`src/rtl/wormhole_arb_pkg.sv`:
```
// Shared types and constants for the wormhole round-robin arbiter family.
// The arbiter state struct is sized for the widest supported port count (16).
package wormhole_arb_pkg;

    localparam int ARB_IDX_MAX_W       = 4;
    localparam int WDOG_CYCLES_DEFAULT = 256;

    function automatic int arb_idx_width(input int num_ports);
        return (num_ports <= 2) ? 1 : $clog2(num_ports);
    endfunction

    typedef struct packed {
        logic                     locked;
        logic [ARB_IDX_MAX_W-1:0] owner;
        logic [ARB_IDX_MAX_W-1:0] rr_ptr;
    } arb_state_t;

    localparam int ARB_STATE_W = $bits(arb_state_t);

endpackage

```
`src/rtl/rr_pick.sv`:
```
// Combinational round-robin picker: first set request bit at or above rr_ptr_i,
// wrapping explicitly at NUM_PORTS so non-power-of-two port counts work.
module rr_pick
    import wormhole_arb_pkg::*;
#(
    parameter int NUM_PORTS = 5,
    parameter int IDX_W     = arb_idx_width(NUM_PORTS)
) (
    input  logic [NUM_PORTS-1:0] request_i,
    input  logic [IDX_W-1:0]     rr_ptr_i,
    output logic [NUM_PORTS-1:0] grant_o,
    output logic [IDX_W-1:0]     idx_o
);

    localparam int PW = IDX_W + 1;

    logic [PW-1:0] pos;
    logic          found;

    always_comb begin
        grant_o = '0;
        idx_o   = '0;
        found   = 1'b0;
        pos     = '0;
        for (int k = 0; k < NUM_PORTS; k++) begin
            pos = {1'b0, rr_ptr_i} + PW'(k);
            if (pos >= PW'(NUM_PORTS)) begin
                pos = pos - PW'(NUM_PORTS);
            end
            if (!found && request_i[pos[IDX_W-1:0]]) begin
                found                     = 1'b1;
                grant_o[pos[IDX_W-1:0]]   = 1'b1;
                idx_o                     = pos[IDX_W-1:0];
            end
        end
    end

endmodule

```
`src/rtl/wormhole_rr_arbiter.sv`:
```
// N-input wormhole round-robin arbiter: grant locks from head to tail flit and
// holds through owner bubbles. Optional lock watchdog: WORMHOLE_RR_ARBITER_WATCHDOG_EN.
module wormhole_rr_arbiter
    import wormhole_arb_pkg::*;
#(
    parameter int NUM_PORTS   = 5,
    parameter int WDOG_CYCLES = WDOG_CYCLES_DEFAULT
) (
    input  logic                                clk,
    input  logic                                rst,
    input  logic [NUM_PORTS-1:0]                request,
    input  logic                                forwarding_head,
    input  logic                                forwarding_tail,
    output logic [NUM_PORTS-1:0]                grant,
    output logic                                grant_valid,
    output logic [arb_idx_width(NUM_PORTS)-1:0] grant_idx,
    output logic                                locked,
    output logic                                wdog_error,
    output logic [ARB_STATE_W-1:0]              dbg_state_o
);

    localparam int IDX_W = arb_idx_width(NUM_PORTS);

    if (NUM_PORTS < 2 || NUM_PORTS > 16 || WDOG_CYCLES < 2) begin : g_bad_param
        $error("wormhole_rr_arbiter: unsupported NUM_PORTS or WDOG_CYCLES");
    end

    arb_state_t           state_q, state_d;
    logic [IDX_W-1:0]     owner, rr_ptr, pick_idx;
    logic [NUM_PORTS-1:0] pick_grant, owner_oh;
    logic                 head_ok, tail_ok;

    assign owner  = state_q.owner[IDX_W-1:0];
    assign rr_ptr = state_q.rr_ptr[IDX_W-1:0];

    rr_pick #(
        .NUM_PORTS (NUM_PORTS),
        .IDX_W     (IDX_W)
    ) u_rr_pick (
        .request_i (request),
        .rr_ptr_i  (rr_ptr),
        .grant_o   (pick_grant),
        .idx_o     (pick_idx)
    );

    always_comb begin
        owner_oh        = '0;
        owner_oh[owner] = 1'b1;
    end

    // While locked only the owner can be granted; its dropped request is a bubble.
    always_comb begin
        if (state_q.locked) begin
            grant_valid = request[owner];
            grant       = owner_oh & request;
            grant_idx   = request[owner] ? owner : '0;
        end else begin
            grant_valid = |request;
            grant       = pick_grant;
            grant_idx   = pick_idx;
        end
    end

    assign head_ok = forwarding_head & grant_valid;
    assign tail_ok = forwarding_tail & grant_valid;

    always_comb begin
        state_d = state_q;
        if (!state_q.locked) begin
            if (head_ok) begin
                state_d.owner  = ARB_IDX_MAX_W'(grant_idx);
                state_d.rr_ptr = (grant_idx == IDX_W'(NUM_PORTS - 1)) ? '0
                                 : ARB_IDX_MAX_W'(grant_idx + IDX_W'(1));
                state_d.locked = ~tail_ok;
            end
        end else if (tail_ok && !head_ok) begin
            state_d.locked = 1'b0;
        end
    end

    always_ff @(posedge clk or negedge rst) begin
        if (!rst) begin
            state_q <= '0;
        end else begin
            state_q <= state_d;
        end
    end

    assign locked      = state_q.locked;
    assign dbg_state_o = state_q;

`ifdef WORMHOLE_RR_ARBITER_WATCHDOG_EN
    localparam int WDOG_W = $clog2(WDOG_CYCLES) + 1;

    logic [WDOG_W-1:0] wdog_cnt_q, wdog_cnt_d;
    logic              wdog_error_q, wdog_error_d;
    logic              wdog_hit;

    // Counter saturates at the limit; the error is sticky and the lock is never broken.
    assign wdog_hit = state_q.locked && (wdog_cnt_q == WDOG_W'(WDOG_CYCLES - 1));

    always_comb begin
        wdog_error_d = wdog_error_q | wdog_hit;
        if (!state_q.locked) begin
            wdog_cnt_d = '0;
        end else if (wdog_hit) begin
            wdog_cnt_d = wdog_cnt_q;
        end else begin
            wdog_cnt_d = wdog_cnt_q + WDOG_W'(1);
        end
    end

    always_ff @(posedge clk or negedge rst) begin
        if (!rst) begin
            wdog_cnt_q   <= '0;
            wdog_error_q <= 1'b0;
        end else begin
            wdog_cnt_q   <= wdog_cnt_d;
            wdog_error_q <= wdog_error_d;
        end
    end

    assign wdog_error = wdog_error_q;
`else
    assign wdog_error = 1'b0;
`endif

`ifndef SYNTHESIS
    a_grant_onehot0: assert property (@(posedge clk) disable iff (!rst)
        $onehot0(grant));
    a_grant_subset: assert property (@(posedge clk) disable iff (!rst)
        (grant & ~request) == '0);
    a_rr_stable_locked: assert property (@(posedge clk) disable iff (!rst)
        state_q.locked |=> $stable(state_q.rr_ptr));
    a_no_head_locked: assert property (@(posedge clk) disable iff (!rst)
        !(state_q.locked && head_ok));
`endif

endmodule

```
`config.mk`:
```
export PLATFORM = ihp-sg13g2
export DESIGN_NAME = wormhole_rr_arbiter
export DESIGN_NICKNAME = d
export VERILOG_FILES = /design/src/rtl/wormhole_arb_pkg.sv /design/src/rtl/rr_pick.sv /design/src/rtl/wormhole_rr_arbiter.sv
export SDC_FILE = /design/constraint.sdc
export NUM_CORES = 1
export LEC_CHECK = 0
export BUFFER_PORTS_ARGS = -buffer_cell sg13g2_buf_2
export CORE_MARGIN = 20
export CORE_UTILIZATION = 59
export CTS_CLUSTER_DIAMETER = 80
export DETAILED_ROUTE_END_ITERATION = 16
export GPL_TIMING_DRIVEN = 1
export PLACE_DENSITY = 0.93
export SLEW_MARGIN = 20
export SYNTH_ARGS = -nofsm -noshare
export SYNTH_HDL_FRONTEND = slang
export SYNTH_HIERARCHICAL = 1
export SYNTH_SLANG_ARGS = --single-unit
```
`constraint.sdc`:
```
create_clock -name clk -period 2 [get_ports clk]
set_input_delay 0.1 -clock clk [delete_from_list [all_inputs] [get_ports clk]]
set_output_delay 0.1 -clock clk [all_outputs]
set_load 0.03 [all_outputs]
```
==> results of run 1 <==
## sequential cells by signal (all words and copies together) (netlist names)
name / flops
dbg_state_o: 7
locked: 1
## worst max-delay path by stage
stage	end
global route	grant_idx[2]
detailed placement	dbg_state_o[3]
CTS	grant_idx[2]
finish	dbg_state_o[3]
floorplan	dbg_state_o[0]
global placement	dbg_state_o[1]
## worst max-delay path, stage by stage, from the launching register on
cell	delay, ps
dfrbpq_2	260
mux2_1	200
a22oi_1	90
o21ai_1	160
o21ai_1	130
buf_1	120
nand3_1	110
buf_4	120
nor4_2	80
or3_1	160
inv_2	50
nor4_1	210
and2_1	140
a21o_1	60
## metal layers
metal / GRT usage, % / up-vias
Metal2: 19.6 / 914
Metal3: 11.9 / 162
Metal5: 0 / -
Metal4: 0.202 / 3
Metal1: - / 950
## cell families after synthesis
group | Yosys count | share of synthesized area [%]
other | 1 | 0.263
muxes | 12 | 9.52
AOI/OAI and AO/OA | 70 | 25.3
xor gates and xnor gates | 1 | 0.525
buffers and inverters | 38 | 15.3
and+or+nand+nor | 103 | 34.9
DFF | 8 | 14.2
## final cells by class
class	instances	area [sq um]
Multi-Input combinational cell	186	1980
Inverter	20	123
Timing Repair Buffer	74	666
Fill cell	212	1170
Tie cell	2	14.5
Sequential cell	8	397
Clock buffer	4	34.5
## where the power goes
part           internal (mW)  switching [mW]
Combinational          0.893            1.25
Clock                 0.0352          0.0356
Sequential             0.318          0.0823
## through the flow
step                hold slack, ps  area (sq um)  worst slack, ps  setup TNS, ps  util, %
finish                         144          3210            -13.1          -35.6     73.4
global route                   147          3210             -137           -870     73.4
CTS                            138          2990             8.33              0     68.4
detailed placement             305          2960             50.3              0     67.6
global placement               305          2960              142              0     67.6
floorplan                      197          2780            -10.0          -10.0        -
## cells in the final DEF, fill, tap and decap left out, types with 3 or more instances in the layout
cell type	count
nand3_1	14
a221oi_1	4
nor2b_2	4
mux2_1	7
nand4_1	8
nor2b_1	5
nand2_1	12
o21ai_1	23
dfrbpq_1	5
buf_1	40
dfrbpq_2	3
a21oi_1	27
a21o_1	5
inv_1	16
nand3b_1	3
or2_1	6
nor2_1	18
nand2b_1	9
a21oi_2	3
mux2_2	3
buf_4	4
nor4_1	4
buf_2	31
a22oi_1	8
and2_1	5
buf_8	3
## repair_timing
action | 4_1_cts | 5_1_grt
hold buffers | 0 | 0
resized for setup | 0 | 19
setup buffers | 0 | 16
setup endpoints to repair | 0 | 14
==> run metrics, run 1 <==
status finished, violations left; failing checks negative setup slack; Final setup viols 3; CTS tree done; Slew HR 88.9%; CTS H-tree lvls 1; RSZ-0062 raised after global routing true; Top FF cell, synth dfrbpq_1; row count 17; clock slew at reported path FFs around 50 ps; Static Leak 94.2 nW; 1st-iter DRT viols about 220; startpoint types register; DR DRC count 0; port buffer count 26; period utilization 101%; vias per cell around 6.9; Seq/Total Area, Yosys ~14%; Worst Setup End Kind register; # Taps 0; wire per inst 25.0 microns; IO Pins 29; Die ar. roughly 12000 sq um; antenna-violating nets left 0; first-pass GRT wire length 10600 microns; CP Data Arrival Time roughly 2100 ps; Initial Util a little over three fifths; Hold Path Sink locked; Routability Congestion between 0.5 and 0.6; Total GRT Usage roughly 7.7%; fin crit period 2010 ps; grt total ovfl 0; CP Max Fanout 6; Avg Synthesized Cell Area roughly 12 sq um; diode count 0; reg2reg setup slack -10 ps; placed insts approximately 270; worst skew pair latency between 150 and 200 ps; Crit Path Category reg2reg; 1st-pass router iterations 4; DRT Wirelength 7350 microns; CP startpoint dbg_state_o[1]; most frequent cells after synthesis a21oi_1 (28), o21ai_1 (23), nor2_1 (19); synth-to-layout area growth 16.3%; hold_sp forwarding_head; initial antenna violation count 0; DIE WIDTH around 110 microns; synth unique cells 37; Metal2 wire length approximately 3500 microns; Num CTS Buffers 3; r2r startpoint dbg_state_o[1]; Die Y 108 microns; clock buffer depth 2; Hold Path Stages 3; final hold vios 0; Total Power roughly 2.6 mW; Max Slew Vio Count 0; Data required, critical path between 2000 and 2500 ps; Top Layer Used Metal5; Syn Inst Count approximately 230; Max-Cap Viols 0; cell accounting for the most synthesized area dfrbpq_1; synth top area cells dfrbpq_1 (14%), a21oi_1 (9.2%), o21ai_1 (7.6%); Worst Clk Skew around 0.33 ps; Sink Count 8; Post-Layout Cell Count a little under 300; Final HPWL DP about 5300 microns; synthesized flop and latch total 8; root buf cell buf_2; routed vias between 2000 and 2500; vias in the first global route ~1800; Synth top area share approximately 14%; most common cell in the synthesized netlist a21oi_1; Final nets between 300 and 400; Worst Slack Setup Final -13.1 ps; maximum operating frequency 497 MHz; worst reg2reg path depth 13; FF-to-FF End dbg_state_o[3]; maximum VDD drop around 10000 uV; max-fanout violation count 0; share of layout cells above drive strength 1 21.8%; Hold WC Path Type in2reg; Worst Tran Pin Value between 200 and 300 ps; Ys Warns 4; WL Metal4 between 800 and 900 microns; Metal3 routed wirelength just over 3000 microns; Core Region 4380 sq um; PwrDens roughly 800 nW/um^2; largest net degree at the start of global routing 9; Mapped Area around 2800 sq um
Power figures use the tool's default switching activity.
==> run 2, diff against run 1 <==
ABC_AREA = 1   (was unset)
CORE_UTILIZATION = 58   (was 59)
==> run 2 against run 1 <==
Against the previous run:
- the flow now finishes without violations
- critical path depth up 1
- combinational power down 97%
- critical path type is now reg2out
- clock power increased by 4.9%
- critical endpoint is now grant_idx[2]
- final cell count increased by 2.7%
==> run metrics, run 2 <==
Worst Slack Setup Final roughly 43 ps; IO Pins 29; Final nets 312; Top FF cell, synth dfrbpq_1; max incr delay on CP 230 ps; Static Leak 78.1 nW; most frequent cells after synthesis nand2_1 (57), nand3_1 (41), nor2_1 (41); FILL cells just under 200; Crit Path Category reg2out; Data required, critical path around 1900 ps; Place WS a little under 60 ps; CP max stage cell dfrbpq_2; Top delay family on crit path simple AND/OR/NAND/NOR gates; Mapped Area ~2400 sq um; 1st-pass router iterations 4; max-fanout violation count 0; wire per inst 20.5 microns; Syn Inst Count between 200 and 250; synth top area cells nand2_1 (17%), dfrbpq_1 (16%), nand3_1 (15%); Seq/Total Area, Yosys between 10% and 20%; most common cell in the synthesized netlist nand2_1; port buffer count 26; maximum VDD drop about 2300 uV; Sink Count 8; first-pass GRT wire length approximately 10000 microns; Core Region approximately 3900 sq um; Worst Tran Pin Value ~210 ps; Max-Cap Viols 0; CP Data Arrival Time 1860 ps; synth-to-layout area growth 21.0%; Worst Clk Skew 12.6 ps; hold_sp forwarding_tail; r2r startpoint dbg_state_o[2]; Hold WC Path Type in2reg; Initial Util 62.1%; vias per cell around 6.0; reg2reg setup slack ~120 ps; Max Slew Vio Count 0; largest net degree at the start of global routing 9; period utilization 97.8%; share of layout cells above drive strength 1 roughly a quarter; most common cell after layout, fill and taps aside nand2_1; FF-to-FF End dbg_state_o[1]; Bufs and invs on worst path 3; CP cell instances xor2_1, buf_2, nand2_2, nand2_1, nand3_1, nand2_2, a21oi_2, nand3_1, nand2_1, nor2_1, nand3_1, a21oi_2, inv_2, buf_2; row count 16; cell repeated most along the worst path nand3_1; PwrDens about 110 nW/um^2; Slew HR approximately nine tenths; Avg Synthesized Cell Area around 10 sq um; CTS Hold Bufs 0; Hold Path Sink locked; status completed; Multi-input gate area 1780 sq um; grt total ovfl 0; # Taps 0; RSZ-0062 raised after global routing true; maximum operating frequency 511 MHz; 1st-iter DRT viols ~120; diode count 0; Total Power ~330 uW; max reg flops 7; Die Y 105 microns; startpoint types register; clock slew at reported path FFs roughly 60 ps; Total GRT Usage a little under 8%; CTS tree done; fin crit period around 2000 ps; Die ar. approximately 11000 sq um; routed vias about 1800; initial antenna violation count 0; DRT Wirelength 6190 microns; final hold vios 0; antenna-violating nets left 0; Ys Warns 4; worst skew pair latency approximately 160 ps; CP Max Fanout 6; post-route cell area between 2000 and 3000 sq um; Post-DP Area ~2700 sq um; CTS H-tree lvls 1; Final HPWL DP 4760 microns; DR DRC count 0; worst reg2reg path depth 17; Final setup viols 0; register area roughly 400 sq um; vias in the first global route between 1500 and 2000; Synth top area share between 10% and 20%; clock buffer depth 2; root buf cell buf_2; cell accounting for the most synthesized area nand2_1; Num CTS Buffers 3; synthesized flop and latch total 8; DIE WIDTH ~100 microns; most frequent cells in the layout nand2_1 (52), nand3_1 (41), nor2_1 (36); Routability Congestion a little over 0.5; setup TNS 0 ps; Hold Path Stages 4; Worst Setup End Kind output port; synth unique cells 27
==> run 2: report_power, final <==
| part | internal (mW) | switching (mW) |
|---|---|---|
| sequential | 0.204 | 0 |
| combinational | 0.0200 | 0.0339 |
| clock | 0.0353 | 0.0390 |
| total | 0.259 | 0.0729 |
==> run 2: cells by family (layout without fill, tap and decap cells) <==
kind of cell | count (synthesis) | count (layout) | share of synthesized area [%]
other cells | 1 | 2 | 0.300
xor+xnor | 1 | 1 | 0.601
mux | 1 | 1 | 0.826
buf+inv | 39 | 92 | 11.7
flops | 8 | 8 | 16.2
compound gates | 30 | 30 | 12.5
simple gates | 168 | 168 | 57.8
==> run 2: what timing repair did <==
item	4_1_cts	5_1_grt
setup buffers	1	10
resized for setup	2	20
setup endpoints to repair	3	13
pin swaps	1	10
==> run 2: cell type report <==
cell class | instances | area share [%]
clock buffer | 4 | 1.18
timing repair buffer | 56 | 17.2
multi-input combinational | 200 | 60.9
sequential | 8 | 13.6
inverter | 32 | 6.64
tie | 2 | 0.496
==> run 2: per-stage QoR <==
step	utilization, %	hold slack (ps)	instances
5_1_grt	75.2	163	302
6_report	75.2	152	302
3_5_place_dp	69.7	289	287
3_3_place_gp	69.7	287	287
2_1_floorplan	-	197	249
4_1_cts	71.4	150	292
==> run 2: worst reg2reg max path, stage by stage (launching register included) <==
cell and delay [ps]:
dfrbpq_2 230, xor2_1 170, buf_2 140, nand2_2 80
nand2_1 60, nand3_1 140, nand2_2 80, a21oi_2 100
nand3_1 60, buf_4 100, nor2_1 30, nor2_1 60
nand3_1 80, nand2_1 70, nor2b_1 120, nand2_1 70
and2_1 100, a21oi_2 50
==> run 2: worst max path at each step <==
stage | depth (start not counted) | from | end | slack [ps]
2_1_floorplan | 15 | dbg_state_o[0] | dbg_state_o[3] | 30
3_3_place_gp | 16 | dbg_state_o[0] | dbg_state_o[3] | 110
5_1_grt | 14 | dbg_state_o[0] | grant_idx[2] | -80
3_5_place_dp | 16 | dbg_state_o[0] | dbg_state_o[3] | 60
4_1_cts | 17 | dbg_state_o[0] | grant[0] | 10
6_report | 14 | dbg_state_o[2] | grant_idx[2] | 40
==> run 2: metal layers <==
layer / routed length [microns] / GRT usage (%) / up-vias
Metal3: 2560 / 11.1 / 104
Metal2: 3130 / 20.9 / 818
Metal5: 0 / 0 / -
Metal1: - / - / 905
Metal4: 502 / 0.364 / 0
==> run 3, diff against run 2 <==
==> constraint.sdc (replaced) <==
create_clock -name clk -period 2 [get_ports clk]
set_input_delay 0.6 -clock clk [delete_from_list [all_inputs] [get_ports clk]]
set_output_delay 0.6 -clock clk [all_outputs]
set_load 0.03 [all_outputs]
==> run 3 against run 2 <==
Against the previous run:
- the flow now finishes with violations (negative setup slack)
- clock skew fell by 8.9 ps
- via count rose by 48%
- cell area rose by 28%
- utilization rose by 21 points
- final cell count rose by 21%
- sequential cell count did not move
- non-clock buffer count rose by 63
- hold slack improved by 220 ps
- first-iteration DRC count rose to 4.2 times the previous value
- register-to-register slack got worse by 310 ps
- largest power group unchanged
==> run metrics, run 3 (synthesis results as in run 2) <==
Core Region between 3000 and 4000 sq um; failing checks negative setup slack; fin crit period about 2500 ps; CP Data Arrival Time roughly 1900 ps; PwrDens 97.2 nW/um^2; startpoint types register; Data required, critical path about 1400 ps; Total Power ~370 uW; placed insts 343; Total GRT Usage between 10% and 20%; # Taps 0; CP cell instances xor2_1, buf_2, buf_1, nor2_2, nor2_2, o21ai_1, nand2_1, nand2b_1, nand3_1, buf_1, nor3_2, nor2b_1, nand2_1, a21o_2, buf_8; Max Slew Vio Count 0; hold_sp dbg_state_o[3]; period utilization 126%; FF-to-FF End dbg_state_o[2]; IO Pins 29; reg2reg setup slack -190 ps; most common cell after layout, fill and taps aside buf_1; setup TNS -5040 ps; largest net degree at the start of global routing 9; Final setup viols 16; max reg flops 7; Bufs and invs on worst path 4; Post-Layout Cell Count approximately 370; DIE WIDTH about 100 microns; Crit Path Category reg2out; Max-Cap Viols 0; most frequent cells in the layout buf_1 (76), nand2_1 (42), nand3_1 (41); port buffer count 26; Final HPWL DP 6020 microns; Die ar. 10900 sq um; diode count 0; CP max stage cell dfrbpq_2; CTS Hold Bufs 0; Num CTS Buffers 3; Metal3 routed wirelength about 3900 microns; routed vias 2700; FILL cells 52; 1st-iter DRT viols 496; CP Max Fanout 5; Metal2 wire length between 4000 and 5000 microns; WL Metal4 3160 microns; DRT Wirelength roughly 12000 microns; Routability Congestion about 0.49; maximum VDD drop between 1500 and 2000 uV; Place WS -352 ps; grt total ovfl 0; CTS H-tree lvls 1; Hold WC Path Type reg2reg; Worst Tran Pin Value 245 ps; Hold Path Sink dbg_state_o[3]; wire per inst 31.5 microns; final hold vios 0; Final nets between 300 and 400; Worst Slack Setup Final -526 ps; max-fanout violation count 0; vias in the first global route 2182; clock buffer depth 2; antenna-violating nets left 0; Worst Clk Skew approximately 3.7 ps; Sink Count 8; maximum operating frequency roughly 400 MHz; Top delay family on crit path simple AND/OR/NAND/NOR gates; status finished, violations left; 1st-pass router iterations 5; Hold Path Stages 2; Initial Util 62.1%; Slew HR between 90% and 100%; worst skew pair latency 150 ps; vias per cell 7.40; Worst Setup End Kind output port; RSZ-0062 raised after global routing true; CTS tree done; share of layout cells above drive strength 1 about 33%; r2r startpoint dbg_state_o[1]; DR DRC count 0; max incr delay on CP 220 ps; register area roughly 400 sq um; worst reg2reg path depth 21; clock slew at reported path FFs 50 ps; row count 16; first-pass GRT wire length ~15000 microns; synth-to-layout area growth 55.5%; Multi-input gate area approximately 1900 sq um; initial antenna violation count 0; Static Leak slightly above 60 nW; root buf cell buf_2; Die Y approximately 100 microns
==> run 3: cell count changes in the layout (fill, tap and decap cells not counted), sizes merged <==
| cell | delta |
|---|---|
| buf | +63 |
==> run 3: what timing repair did <==
item / in CTS / in global routing
setup endpoints to repair: 8 / 16
pin swaps: 27 / 14
hold endpoints to repair: 0 / 0
setup buffers: 8 / 10
gates resized for setup: 47 / 30
==> run 3: worst max path at each step <==
stage | slack [ps] | to | start | cells after the start
after floorplan | -150 | grant_idx[2] | dbg_state_o[2] | 15
after global placement | -310 | grant_idx[2] | request[0] | 13
after detailed placement | -350 | grant_idx[0] | request[2] | 14
after CTS | -270 | grant_idx[2] | dbg_state_o[0] | 14
after global routing | -620 | grant[3] | dbg_state_o[0] | 16
final | -530 | grant[3] | dbg_state_o[0] | 15
==> run 3: per-layer routing <==
metal / vias up / share of wire [%] / global-route usage (%)
Metal1: 1034 / - / -
Metal4: 48 / 27 / 4.91
Metal5: - / 1.2 / 0
Metal2: 1143 / 37 / 34.0
Metal3: 475 / 34 / 14.9
==> run 3: worst reg2reg max path, stage by stage, from the launching register on <==
cell and delay, ps:
dfrbpq_2 220, inv_1 70, nand2_1 100, buf_1 110, nand2_1 90, nand2_1 60
nand2_1 100, nand3_1 60, nand2_1 80, nand2_1 70, nand2_2 70, nor3_2 170
buf_2 150, nand3_1 90, nand3_1 80, nand2_2 70, nand2_2 70, buf_2 120
nand2_2 90, a21oi_2 80, nand2_1 70, nand2_1 40
==> run 3: final cells by class <==
cell class	instances	area share (%)
Tie cell	2	0.386
Multi-Input combinational cell	200	50.3
Clock buffer	4	0.917
Inverter	32	6.18
Timing Repair Buffer	119	31.6
Sequential cell	8	10.6
==> run 3: through the flow <==
step / instance area, sq um / util [%] / hold slack, ps
finish: 3760 / 96.6 / 374
global placement: 3170 / 81.6 / 283
floorplan: 2470 / - / 345
global route: 3760 / 96.6 / 390
CTS: 3530 / 90.7 / 350
detailed placement: 3170 / 81.6 / 336
==> run 3: where the power goes <==
part | internal [mW] | switching, mW
logic | 0.0373 | 0.0514
registers | 0.204 | 0
clock network | 0.0353 | 0.0374
